===== src/rtl/dbnc_pkg.sv =====
// Shared constants and helpers for the input_debouncer slice.
// Optional build macro: DBNC_GLITCH_CNT_EN (adds the glitch_cnt output).
package dbnc_pkg;

  localparam int unsigned DBNC_PRESCALE_DEF = 1000;
  localparam int unsigned DBNC_STABLE_DEF   = 4;
  localparam int unsigned SYNC_STAGES       = 2;

  // A channel is STABLE while its counter is zero, PENDING otherwise.
  typedef enum logic {
    CH_STABLE  = 1'b0,
    CH_PENDING = 1'b1
  } ch_state_e;

  // Stability counter width: clog2(STABLE_TICKS), never less than 1 bit.
  function automatic int unsigned dbnc_cnt_w(input int unsigned stable_ticks);
    return (stable_ticks <= 1) ? 1 : $clog2(stable_ticks);
  endfunction

  // Prescaler width: clog2(PRESCALE), never less than 1 bit.
  function automatic int unsigned dbnc_pre_w(input int unsigned prescale);
    return (prescale <= 1) ? 1 : $clog2(prescale);
  endfunction

endpackage


===== src/rtl/dbnc_channel.sv =====
// One debounce channel: 2-flop synchronizer, tick-sampled stability
// counter, registered debounced level and one-cycle rise/fall pulses.
// Optional build macro: DBNC_GLITCH_CNT_EN (exports o_reject).
module dbnc_channel
  import dbnc_pkg::*;
#(
  parameter int unsigned STABLE_TICKS = DBNC_STABLE_DEF
) (
  input  logic clk,
  input  logic rst,
  input  logic i_tick,
  input  logic i_raw,
  output logic o_sync,
  output logic o_db,
  output logic o_rise,
  output logic o_fall
`ifdef DBNC_GLITCH_CNT_EN
  ,
  output logic o_reject
`endif
);

  localparam int unsigned   CW       = dbnc_cnt_w(STABLE_TICKS);
  localparam logic [CW-1:0] CNT_LAST = CW'(STABLE_TICKS - 1);

  logic [SYNC_STAGES-1:0] r_sync;
  logic [CW-1:0]          r_cnt;
  logic                   r_db;
  logic                   r_rise;
  logic                   r_fall;

  ch_state_e              w_state;
  logic                   w_s2;
  logic                   w_diff;
  logic [CW-1:0]          w_cnt_nxt;
  logic                   w_db_nxt;
  logic                   w_flip;
  logic                   w_rise_nxt;
  logic                   w_fall_nxt;

  assign w_s2    = r_sync[SYNC_STAGES-1];
  assign w_diff  = (w_s2 != r_db);
  assign w_state = (r_cnt == '0) ? CH_STABLE : CH_PENDING;

  // State register: synchronizer chain, counter, level and pulse flops.
  always_ff @(posedge clk) begin
    if (rst) begin
      r_sync <= '0;
      r_cnt  <= '0;
      r_db   <= 1'b0;
      r_rise <= 1'b0;
      r_fall <= 1'b0;
    end else begin
      r_sync <= {r_sync[SYNC_STAGES-2:0], i_raw};
      r_cnt  <= w_cnt_nxt;
      r_db   <= w_db_nxt;
      r_rise <= w_rise_nxt;
      r_fall <= w_fall_nxt;
    end
  end

  // Next state: only ticks move the counter; a full run of differing
  // ticks flips the level, a matching tick while pending rejects.
  always_comb begin
    w_cnt_nxt = r_cnt;
    w_db_nxt  = r_db;
    w_flip    = 1'b0;
    if (i_tick) begin
      if (w_diff) begin
        if (r_cnt == CNT_LAST) begin
          w_flip    = 1'b1;
          w_db_nxt  = ~r_db;
          w_cnt_nxt = '0;
        end else begin
          w_cnt_nxt = r_cnt + 1'b1;
        end
      end else if (w_state == CH_PENDING) begin
        w_cnt_nxt = '0;
      end
    end
  end

  // Outputs: pulse direction follows the level being left.
  always_comb begin
    w_rise_nxt = w_flip & ~r_db;
    w_fall_nxt = w_flip &  r_db;
`ifdef DBNC_GLITCH_CNT_EN
    o_reject   = i_tick & ~w_diff & (w_state == CH_PENDING);
`endif
  end

  assign o_sync = w_s2;
  assign o_db   = r_db;
  assign o_rise = r_rise;
  assign o_fall = r_fall;

endmodule


===== src/rtl/input_debouncer.sv =====
// Multi-channel input debouncer: shared sample-tick prescaler, one
// dbnc_channel per input, registered all-settled flag.
// Optional build macro: DBNC_GLITCH_CNT_EN (adds saturating glitch_cnt).
module input_debouncer
  import dbnc_pkg::*;
#(
  parameter int unsigned NUM_CH       = 3,
  parameter int unsigned PRESCALE     = DBNC_PRESCALE_DEF,
  parameter int unsigned STABLE_TICKS = DBNC_STABLE_DEF
) (
  input  logic              clk,
  input  logic              rst,
  input  logic [NUM_CH-1:0] raw_in,
  output logic [NUM_CH-1:0] db_out,
  output logic [NUM_CH-1:0] rise_pulse,
  output logic [NUM_CH-1:0] fall_pulse,
  output logic              settled
`ifdef DBNC_GLITCH_CNT_EN
  ,
  output logic [7:0]        glitch_cnt
`endif
);

  localparam int unsigned   PW      = dbnc_pre_w(PRESCALE);
  localparam logic [PW-1:0] PS_LAST = PW'(PRESCALE - 1);

  logic [PW-1:0]     r_pre;
  logic              r_settled;
  logic              w_tick;
  logic [NUM_CH-1:0] w_sync;
  logic [NUM_CH-1:0] w_db;
  logic [NUM_CH-1:0] w_match;

  assign w_tick  = (r_pre == PS_LAST);
  assign w_match = ~(w_sync ^ w_db);

  // Sample-tick prescaler: counts 0..PRESCALE-1 and wraps on the tick.
  always_ff @(posedge clk) begin
    if (rst) begin
      r_pre <= '0;
    end else if (w_tick) begin
      r_pre <= '0;
    end else begin
      r_pre <= r_pre + 1'b1;
    end
  end

  // Settled flag: every synchronized input agrees with its debounced level.
  always_ff @(posedge clk) begin
    if (rst) begin
      r_settled <= 1'b0;
    end else begin
      r_settled <= &w_match;
    end
  end

`ifdef DBNC_GLITCH_CNT_EN
  logic [NUM_CH-1:0] w_reject;
  logic [7:0]        r_glitch;

  // Glitch counter: one count per tick with any rejection, saturating.
  always_ff @(posedge clk) begin
    if (rst) begin
      r_glitch <= '0;
    end else if ((|w_reject) && (r_glitch != '1)) begin
      r_glitch <= r_glitch + 1'b1;
    end
  end

  assign glitch_cnt = r_glitch;
`endif

  for (genvar g = 0; g < NUM_CH; g++) begin : g_ch
    dbnc_channel #(
      .STABLE_TICKS (STABLE_TICKS)
    ) u_ch (
      .clk      (clk),
      .rst      (rst),
      .i_tick   (w_tick),
      .i_raw    (raw_in[g]),
      .o_sync   (w_sync[g]),
      .o_db     (w_db[g]),
      .o_rise   (rise_pulse[g]),
      .o_fall   (fall_pulse[g])
`ifdef DBNC_GLITCH_CNT_EN
      ,
      .o_reject (w_reject[g])
`endif
    );
  end

  assign db_out  = w_db;
  assign settled = r_settled;

endmodule


===== config.mk =====
export PLATFORM = ihp-sg13g2
export DESIGN_NAME = input_debouncer
export DESIGN_NICKNAME = d
export VERILOG_FILES = /design/src/rtl/dbnc_pkg.sv /design/src/rtl/dbnc_channel.sv /design/src/rtl/input_debouncer.sv
export SDC_FILE = /design/constraint.sdc
export NUM_CORES = 1
export LEC_CHECK = 0
export BUFFER_PORTS_ARGS = -buffer_cell sg13g2_buf_1
export CORE_MARGIN = 25
export CORE_UTILIZATION = 55
export DETAILED_ROUTE_END_ITERATION = 8
export PLACE_DENSITY = 0.85
export SYNTH_ARGS = -nofsm -noshare
export SYNTH_HDL_FRONTEND = slang
export SYNTH_SLANG_ARGS = --single-unit

===== constraint.sdc =====
create_clock -name clk -period 2.3 [get_ports clk]
set_input_delay 0.115 -clock clk [delete_from_list [all_inputs] [get_ports clk]]
set_output_delay 0.115 -clock clk [all_outputs]
set_load 0.02 [all_outputs]

# ---- Yosys cells after proc, flatten, opt, wreduce, memory -nomap -nowiden
# Cells that the tools add are included.
dict set report classes {
  add_sub_neg 4
  multipliers 0
  n_div 0
  magnitude_cmp 0
  n_eq_ne 10
  n_shift 0
  muxes 18
  n_bitwise 11
  reduce_logical 11
}
# cell count
set op_table {}
lappend op_table {{2-bit two-way mux} 9}
lappend op_table {{3-bit AND reduction} 4}
lappend op_table {{10-bit by 1-bit adder with 10-bit output (second input constant)} 1}
lappend op_table {{10-bit equality test (second input constant)} 1}
lappend op_table {{1-bit two-way mux} 9}
lappend op_table {{2-bit by 1-bit adder with 2-bit output (second input constant)} 3}
lappend op_table {{1-bit bitwise AND} 6}
lappend op_table {{2-bit equality test (second input constant)} 3}
lappend op_table {{2-bit zero test} 3}
lappend op_table {{2-bit by 1-bit inequality test with 1-bit output (second input constant)} 3}
lappend op_table {{2-bit AND reduction} 3}
lappend op_table {{1-bit inequality test} 3}
lappend op_table {{1-bit NOT} 3}
lappend op_table {{3-bit NOT} 1}
lappend op_table {{3-bit bitwise XOR} 1}
lappend op_table {{2-bit OR reduction} 1}
dict set report totals {
  register_bits 32
  latchBits 0
  mem_bits_rw 0
  romBits 0
  inputBits 5
  output_inout_bits 10
  wordCells 71
  mem_count 0
}

# ---- Logic depth before layout (Yosys ltp)
# Gate-level depths: netlist of run 1.
dict set report logic_depth {
  word_depth 5
  depth_mapped 6
  depth_no_buf 4
}

# ---- Hierarchy
# Synthesis of run 1 repeated with hierarchy kept, for this count alone.
dict set report unflattened {
  hier_cells 148
  area_unflattened_um2 2696.2
}
# mod instances cells_per_inst area_each_um2
set modules_own_cells {}
lappend modules_own_cells {dbnc_channel 3 27 540.7}
lappend modules_own_cells {input_debouncer 1 67 1074.1}

# ---- Worst setup path after synthesis of run 1
# Ideal clock, no wire load.
dict set report synth_path {
  path_kind {register to register}
  from {register r_pre[0]}
  to {register g_ch[0].u_ch.r_fall}
  setup_ns 0.139
  arrival_time_ns 0.879
  t_required_ns 2.161
  path_slack_ns 1.281
  stages_incl_launch_ff 6
  path_buffers 2
  synth_period_minus_slack_ns 1.019
  path_cell_list {dfrbpq_1 > nand4_1 > or4_2 > buf_8 > buf_16 > nor4_1}
}
dict set report synth_via {
  elab_chain_cells 3
}
# item line
set synth_rtl {}
lappend synth_rtl {{start: declaration} input_debouncer.sv:27} ;# logic [PW-1:0] r_pre;
lappend synth_rtl {{start signal: assignment} input_debouncer.sv:44} ;# r_pre <= r_pre + 1'b1;
lappend synth_rtl {{10-bit equality test} input_debouncer.sv:34} ;# assign w_tick = (r_pre == PS_LAST);
lappend synth_rtl {{1-bit two-way mux} dbnc_channel.sv:68} ;# if (i_tick) begin
lappend synth_rtl {{1-bit bitwise AND} dbnc_channel.sv:86} ;# w_fall_nxt = w_flip & r_db;
lappend synth_rtl {{end signal: assignment} dbnc_channel.sv:58} ;# r_fall <= w_fall_nxt;
lappend synth_rtl {{end: declaration} dbnc_channel.sv:30} ;# logic r_fall;
# Every way passes these cells.
# A chain may end at the register's enable or synchronous reset.

# ---- Worst setup path after layout of run 1
dict set report layout_path {
  from {register r_pre[0]}
  to {register g_ch[2].u_ch.r_rise}
}
dict set report layout_via {
  elab_chain_cells 3
}
# item line
set layout_rtl {}
lappend layout_rtl {{10-bit equality test} input_debouncer.sv:34}
lappend layout_rtl {{1-bit two-way mux} dbnc_channel.sv:68}
lappend layout_rtl {{1-bit bitwise AND} dbnc_channel.sv:85} ;# w_rise_nxt = w_flip & ~r_db;
lappend layout_rtl {{end signal: assignment} dbnc_channel.sv:57} ;# r_rise <= w_rise_nxt;
lappend layout_rtl {{end: declaration} dbnc_channel.sv:29} ;# logic r_rise;
# Every way passes these cells.

==> results.ini, run 1 <==
[run_status]
run_status = finished clean

[clock_tree]
postCtsSetupBuffers = 0
cts_max_path_buffers = 2
clkSlewWorstSetupHoldPaths_ns = 0.05
htreeDepth = 3
cts_sinks = 32
cts_tree = built
clk_latency_ns = 0.23
cts_buffers = 9
root_buffer = buf_2

[placement]
port_buffers = 14
hpwl_um = 2710
place_congestion = 0.514
place_area_um2 = 2880
post-place-cells = 180
place_ws_ns = 1.15

[critical_path]
worst_r2r_endpoint = g_ch[2].u_ch.o_rise
rr_worst_depth = 4
r2r_setup_slack_ns = 1.13
critical_path_class = flop to flop
rr_startpoint = r_pre[0]
crit_path_start_kind = flop
required_ns = 2.38
setup.worst_path.end_class = flop
critPathMaxFanout = 8
cp.arrival_ns = 1.25
cp-startpoint = r_pre[0]

[grt]
grt_pass1_wl_um = 6020
first_global_vias = 1044
antenna_found_initial = 0
busiest_layer = Metal2
grt_util_metal3 = 0.0605
grtUsageTotal = 0.0392
use_metal4 = 0
grt_max_degree = 9
use_metal2 = 0.101
grt_overflow = 0

[route]
drt_iter0_drc = 115
ant_nets = 0
vias = 1035
wl_per_cell_um = 18.9
drc = 0
first_pass_iters = 4
vias_per_cell = 5.45
totalWireLength_um = 3600

[die]
pin_count = 15
die_w_um = 120
fp-row-count = 18
die_y_um = 120
start_util = 0.566
floorplan.die_area_um2 = 14300
core-area_um2 = 4700
tapCellCount = 0

[synth]
ys_top_cells_by_area = dfrbpq_1 (59%), nor4_1 (3.7%), nand2_1 (3.5%), buf_1 (3.3%), nand4_1 (3.3%)
synth_cells = 142
synth_area_um2 = 2660
synthTopCellsByCount = dfrbpq_1 (32), nand2_1 (13), buf_1 (12), nor2_1 (11)
synth.distinct_cells = 24
synth.largest_area_cell = dfrbpq_1
avgSynthCellArea_um2 = 18.7
synth.most_common_cell = dfrbpq_1
synth_flop_cell = dfrbpq_1
seq_area_frac_synth = 0.589
synth-seq-cells = 32
synth_top_cell_area_share = 0.589
synth_warnings = 1

[power_and_ir_drop]
irDropWorstVdd_mv = 3.27
pwr-share-comb = 0.028
swShare = 0.139
clkPwrFrac = 0.195
leakagePower_nw = 121
sequentialPowerShare = 0.777
p_int_uw = 848
power_per_cell_area_nw_per_um2 = 330
switchingPower_uw = 137

[worst_hold_path]
hold_end = g_ch[1].u_ch.r_sync[0]
min_path_cells = 2
worstHoldPathType = primary input to flop
hold_start = raw_in[1]

[sta]
setup-tns-final_ns = 0
drv_fanout = 0
postLayoutSetupSlackWorst_ns = 1.13
fmax_mhz = 852
slew_violations = 0
worstMarginPinSlew_ns = 0.195
final.min_clock_period_ns = 1.17
setup_viol = 0
fin_crit_sh = 0.510
fin_skew_ns = 0.00818
hold_viol = 0
grt_setup_unrepaired = no
worst_slew_margin_rel = 0.922

[job]
cap_violations = 0

[layout]
final_nets = 197
stdcell_count = 190
post-route-cell-area_um2 = 2980
diodes = 0
synthToLayoutAreaGrowth_pct = 12.0
drive_gt1_frac = 0.0684

==> repair_timing <==
item | CTS | global route
endpoints found under the hold margin | 0 | 1
gates resized for setup | 0 | 0
hold buffers | 0 | 1
==> cell usage in the layout (no fill, tap or decap) <==
cell type       n
xnor2_1         6
nand3_1         1
xor2_1          6
or4_2           1
or2_1           1
nand2_2         1
nand4_1         8
buf_2           9
nand2b_1        6
and3_1          1
o21ai_1         6
inv_1           4
buf_1          21
nand2b_2        1
dlygate4sd3_1   1
nor2b_1         9
nor4_1          9
tiehi          32
nor4_2          1
nor2_1         11
a21oi_1         9
nand2_1        13
dfrbpq_1       32
nor3_1          1
==> routing by layer <==
layer	wire (um)	part of all wire
Metal4	133	0.037
Metal2	1970	0.55
Metal3	1500	0.42
Metal5	0	0
==> power groups by stage <==
stage / clock [mW] / sequential (mW) / combinational (mW)
floorplan: 0 / 0.776 / 0.0193
global placement: 0 / 0.776 / 0.0248
detailed placement: 0 / 0.776 / 0.0257
CTS: 0.199 / 0.765 / 0.0258
global route: 0.222 / 0.765 / 0.0315
finish: 0.192 / 0.766 / 0.0276
==> final cells by class <==
class | count | area, um2
Timing Repair Buffer | 22 | 169
Tie cell | 32 | 232
Clock buffer | 9 | 81.6
Sequential cell | 32 | 1570
Inverter | 4 | 21.8
Fill cell | 226 | 1720
Multi-Input combinational cell | 91 | 909
==> critical path: stages, from the launching register on <==
cell and delay [ns]:
dfrbpq_1 0.25, nand4_1 0.17, or4_2 0.27, buf_1 0.15, nor4_1 0.18
==> how the worst max path moves through the flow <==
stage,to,slack (ns),cells after the start
final,g_ch[2].u_ch.o_rise,1.13,4
after global placement,g_ch[2].u_ch.r_cnt[1],1.21,5
after CTS,g_ch[2].u_ch.o_rise,1.12,4
after floorplan,g_ch[0].u_ch.o_fall,1.28,5
after global routing,g_ch[1].u_ch.o_db,0.99,5
after detailed placement,g_ch[2].u_ch.o_rise,1.15,4
==> per-stage QoR <==
| stage | power [mW] | utilization | hold WS [ns] |
|---|---|---|---|
| 4_1_cts | 0.990 | 0.630 | 0.0123 |
| 2_1_floorplan | 0.795 | - | 0.205 |
| 3_5_place_dp | 0.802 | 0.613 | 0.248 |
| 6_report | 0.985 | 0.634 | 0.0232 |
| 3_3_place_gp | 0.801 | 0.613 | 0.248 |
| 5_1_grt | 1.02 | 0.634 | 0.00126 |
==> flip-flops by register name, summed over array words and instances, names as in the netlist <==
| name | flops |
|---|---|
| g_ch.u_ch.o_db | 3 |
| g_ch.u_ch.r_cnt | 6 |
| g_ch.u_ch.r_sync | 6 |
| r_pre | 10 |
| g_ch.u_ch.o_fall | 3 |
| settled | 1 |
| g_ch.u_ch.o_rise | 3 |
==> cells by family after synthesis <==
family / after synthesis / share of synthesized area
other cells: 1 / 0.00273
buf+inv: 18 / 0.0668
flops: 32 / 0.589
simple gates: 64 / 0.225
xor+xnor: 12 / 0.0654
compound gates: 15 / 0.0511
Power figures use the tool's default switching activity.
==> inputs of run 2 (changes only) <==
clock period = 1.2 ns   (was 2.3 ns; I/O delays follow)
==> results.ini, run 2 (same netlist as run 1, synthesis figures left out) <==
[critical_path]
rr_worst_depth = 5  ; +1
worst_r2r_endpoint = g_ch[0].u_ch.o_db
critical_path_class = flop to flop
setup.worst_path.end_class = flop
required_ns = 1.31  ; -1.07 ns
cp.arrival_ns = 1.29  ; +0.04 ns
rr_startpoint = r_pre[9]
critPathCapture = g_ch[0].u_ch.o_db
r2r_setup_slack_ns = 0.02  ; -1.10 ns
crit_path_start_kind = flop
cp-startpoint = r_pre[9]
critPathMaxFanout = 6  ; -2

[die]
tapCellCount = 0  ; unchanged
core-area_um2 = 4700  ; unchanged
fp-row-count = 18  ; unchanged
die_y_um = 120  ; unchanged
pin_count = 15  ; unchanged
die_w_um = 120  ; unchanged
floorplan.die_area_um2 = 14300  ; unchanged
start_util = 0.566  ; unchanged

[layout]
top_register = r_pre
regArea_um2 = 1570  ; +0.35%
final_util = 0.652  ; +0.0177
synthToLayoutAreaGrowth_pct = 15.1
final_cell_mix = tiehi (32), dfrbpq_1 (29), buf_1 (24)
nFillCells = 232  ; +2.7%
diodes = 0  ; unchanged
drive_gt1_frac = 0.0914  ; +0.0229
mostFrequentLayoutCell = tiehi
multi_input_area_um2 = 909  ; unchanged
largest_register_ffs = 10  ; unchanged
reg_top3 = r_pre: 10 flops, g_ch.u_ch.r_cnt: 6 flops, g_ch.u_ch.r_sync: 6 flops
final_nets = 204  ; +3.6%

[power_and_ir_drop]
irDropWorstVdd_mv = 6.68  ; +100%
leakagePower_nw = 116  ; -4.4%
p_total_mw = 1.89  ; +92%
power_per_cell_area_nw_per_um2 = 616  ; +86%

[sta]
worstMarginPinSlew_ns = 0.177  ; -0.0174 ns
setup-tns-final_ns = 0  ; unchanged
fin_skew_ns = 0.00857  ; +0.000383 ns
setup_viol = 0  ; unchanged
fmax_mhz = 848  ; -0.41%
drv_fanout = 0  ; unchanged
worst_slew_margin_rel = 0.929  ; +0.00695
whs_ns = 0.0285  ; +0.00531 ns
fin_crit_sh = 0.982  ; +0.472
hold_viol = 0  ; unchanged
postLayoutSetupSlackWorst_ns = 0.0211  ; -1.10 ns
final.min_clock_period_ns = 1.18  ; +0.00482 ns
slew_violations = 0  ; unchanged

[grt]
grt_max_degree = 9  ; unchanged
antenna_found_initial = 0  ; unchanged
grtUsageTotal = 0.0387  ; -0.000506
grt_pass1_wl_um = 5880  ; -2.4%
first_global_vias = 1035  ; -0.86%
grt_overflow = 0  ; unchanged

[placement]
hpwl_um = 2800  ; +3.4%
place_ws_ns = 0.0324  ; -1.12 ns
place_congestion = 0.513  ; about the same
port_buffers = 14  ; unchanged

[route]
vias_per_cell = 5.56  ; +2.0%
ant_nets = 0  ; unchanged
drt_iter0_drc = 119  ; +3.5%
totalWireLength_um = 3750  ; +4.3%
drc = 0  ; unchanged
dr_wl_metal3_um = 1490  ; -0.27%
drt-metal2-wl_um = 1990  ; +1.3%
metal4WireLength_um = 265  ; +99%
first_pass_iters = 4  ; unchanged
wl_per_cell_um = 19.0  ; +0.55%
vias = 1095  ; +5.8%

[clock_tree]
cts_buffers = 9  ; unchanged
clk_latency_ns = 0.24  ; about the same
cts_max_path_buffers = 2  ; unchanged
cts_tree = built
cts_sinks = 32  ; unchanged
htreeDepth = 3  ; unchanged
root_buffer = buf_2
clkSlewWorstSetupHoldPaths_ns = 0.05  ; about the same

[run_status]
run_status = finished clean

[worst_hold_path]
worstHoldPathType = primary input to flop

[job]
cap_violations = 0  ; unchanged

[run 2: cell count changes in the layout (fill, tap and decap cells not counted), sizes merged]
cell,before,now
dlygate4sd3,1,3
buf,30,35
[run 2: cell type report]
class / instances / share of cell area
sequential: 32 / 0.513
multi-input combinational: 91 / 0.297
tie: 32 / 0.0758
clock buffer: 9 / 0.0266
inverter: 4 / 0.00710
timing repair buffer: 29 / 0.0805
[run 2: how the worst min path moves through the flow]
stage / end / start / cells past startpoint
final: g_ch[1].u_ch.r_cnt[1] / rst / 2
after global routing: g_ch[1].u_ch.r_cnt[1] / rst / 2
after CTS: g_ch[1].u_ch.r_cnt[1] / rst / 2
after detailed placement: g_ch[1].u_ch.r_sync[0] / raw_in[1] / 2
after global placement: g_ch[2].u_ch.r_sync[0] / raw_in[2] / 2
after floorplan: g_ch[0].u_ch.r_sync[0] / raw_in[0] / 1
[run 2: through the flow]
step	instances	instance area (um2)
floorplan	173	2890
global placement	181	2890
detailed placement	181	2890
CTS	193	3020
global route	197	3060
finish	197	3060
[run 2: layer usage]
layer	track usage	vias to the layer above	share of wire
Metal1	-	576	-
Metal2	0.104	463	0.53
Metal3	0.0565	56	0.40
Metal4	0	0	0.071
Metal5	0	-	0
[run 2: repair_timing]
action / in CTS / in global routing
setup endpoints to repair: 0 / 10
hold buffers: 3 / 0
resized for setup: 0 / 5
setup buffers: 0 / 4
hold endpoints to repair: 3 / 0
[run 2: critical path, cell delays in order, from the launching register on]
cell	delay (ns)
dfrbpq_1	0.20
nand4_1	0.19
or4_2	0.33
buf_1	0.13
o21ai_1	0.12
a21oi_1	0.08
[run 2: report_power, final]
group          internal [mW]  switching (mW)
sequential              1.46          0.0103
clock                  0.146           0.213
combinational         0.0248          0.0320
==> inputs of run 3 (changes only) <==
PLACE_DENSITY = 0.87   (was 0.85)
==> results.ini, run 3 (same netlist as run 1, synthesis figures left out) <==
[run_status]
run_status = finished clean

[layout]
largest_register_ffs = 10  ; unchanged
reg_top3 = r_pre: 10 flops, g_ch.u_ch.r_cnt: 6 flops, g_ch.u_ch.r_sync: 6 flops
drive_gt1_frac = 0.105  ; +0.0136
diodes = 0  ; unchanged
nFillCells = 214  ; -7.8%
final_cell_mix = tiehi (32), dfrbpq_1 (28), buf_1 (26)
top_register = r_pre
stdcell_count = 200  ; +1.5%
final_nets = 207  ; +1.5%
mostFrequentLayoutCell = tiehi
synthToLayoutAreaGrowth_pct = 16.5

[route]
wl_per_cell_um = 20.3  ; +6.4%
totalWireLength_um = 4050  ; +8.0%
first_pass_iters = 4  ; unchanged
vias_per_cell = 5.45  ; -1.9%
vias = 1090  ; -0.46%
drc = 0  ; unchanged
ant_nets = 0  ; unchanged
drt_iter0_drc = 70  ; -41%

[sta]
fin_skew_ns = 0.00933  ; +0.000758 ns
worstMarginPinSlew_ns = 0.174  ; -0.00313 ns
drv_fanout = 0  ; unchanged
setup_viol = 0  ; unchanged
whs_ns = 0.0186  ; -0.00985 ns
hold_viol = 0  ; unchanged
fin_crit_sh = 0.982  ; about the same
worst_slew_margin_rel = 0.930  ; +0.00125
final.min_clock_period_ns = 1.18  ; -0.000347 ns
slew_violations = 0  ; unchanged
fmax_mhz = 848  ; about the same

[critical_path]
critical_path_class = flop to flop
required_ns = 1.31  ; about the same
cp.arrival_ns = 1.29  ; about the same
critPathMaxFanout = 8  ; +2
setup.worst_path.end_class = flop
crit_path_start_kind = flop

[grt]
grt_overflow = 0  ; unchanged
grt_pass1_wl_um = 6540  ; +11%
grtUsageTotal = 0.0426  ; +0.00390
antenna_found_initial = 0  ; unchanged
grt_max_degree = 9  ; unchanged
first_global_vias = 1079  ; +4.3%

[placement]
place_congestion = 0.495  ; -3.6%
port_buffers = 14  ; unchanged
post-place-cells = 181  ; unchanged
hpwl_um = 3000  ; +7.2%

[clock_tree]
cts_tree = built
cts_buffers = 9  ; unchanged
htreeDepth = 3  ; unchanged
root_buffer = buf_2
clk_latency_ns = 0.24  ; about the same
cts_max_path_buffers = 2  ; unchanged
cts_sinks = 32  ; unchanged
clkSlewWorstSetupHoldPaths_ns = 0.06  ; about the same

[die]
die_w_um = 120  ; unchanged
die_y_um = 120  ; unchanged
pin_count = 15  ; unchanged
start_util = 0.566  ; unchanged
fp-row-count = 18  ; unchanged
floorplan.die_area_um2 = 14300  ; unchanged
core-area_um2 = 4700  ; unchanged
tapCellCount = 0  ; unchanged

[power_and_ir_drop]
power_per_cell_area_nw_per_um2 = 614  ; -0.21%
irDropWorstVdd_mv = 3.81  ; -43%
leakagePower_nw = 116  ; +0.20%

[job]
cap_violations = 0  ; unchanged

[worst_hold_path]
worstHoldPathType = primary input to flop

run 3: what timing repair did:
action,in CTS,in global routing
cloned,0,0
setup buffers,0,7
endpoints found under the hold margin,3,0
hold buffers,3,0
pin swaps,0,5
setup endpoints to repair,1,8
resized for setup,1,7
run 3: layout make-up:
class / count / area, um2 / share of cell area
tie cells: 32 / 232 / 0.0749
repair buffers: 32 / 270 / 0.0872
clock buffers: 9 / 81.6 / 0.0263
multi-input cells: 91 / 920 / 0.297
flip-flops and latches: 32 / 1570 / 0.508
inverters: 4 / 21.8 / 0.00702
run 3: where the power goes:
part	switching [mW]	internal (mW)
clock	0.226	0.147
sequential	0.0103	1.46
combinational	0.0360	0.0268
total	0.272	1.63
run 3: worst paths after layout:
kind,endpoint,start,cells after the start,slack (ns)
worst max register to register,g_ch[0].u_ch.r_cnt[1],r_pre[1],6,0.02
worst min register to register,g_ch[1].u_ch.r_sync[1],g_ch[1].u_ch.r_sync[0],1,0.26
worst max-delay path,g_ch[0].u_ch.r_cnt[1],r_pre[1],6,0.02
worst min-delay path,g_ch[0].u_ch.r_sync[0],rst,2,0.02
run 3: through the flow:
step           power [mW]  instance area, um2  utilization  setup WS [ns]  TNS (ns)
2_1_floorplan        1.52                2890            -          0.181         0
6_report             1.90                3100        0.659         0.0214         0
3_3_place_gp         1.53                2890        0.615          0.123         0
5_1_grt              1.97                3100        0.659        -0.0293    -0.155
4_1_cts              1.91                3020        0.643         0.0209         0
3_5_place_dp         1.54                2890        0.615         0.0160         0
run 3: per-layer routing:
| layer | vias up | GRT usage | routed length (um) |
|---|---|---|---|
| Metal5 | - | 0 | 0 |
| Metal1 | 580 | - | - |
| Metal2 | 482 | 0.118 | 2290 |
| Metal4 | 0 | 0.00133 | 137 |
| Metal3 | 28 | 0.0585 | 1620 |
run 3: critical path: stages (launching register included):
cell	delay, ns
dfrbpq_2	0.22
nand4_1	0.18
nor4_2	0.21
buf_4	0.17
buf_1	0.07
nand4_1	0.10
a21oi_1	0.10
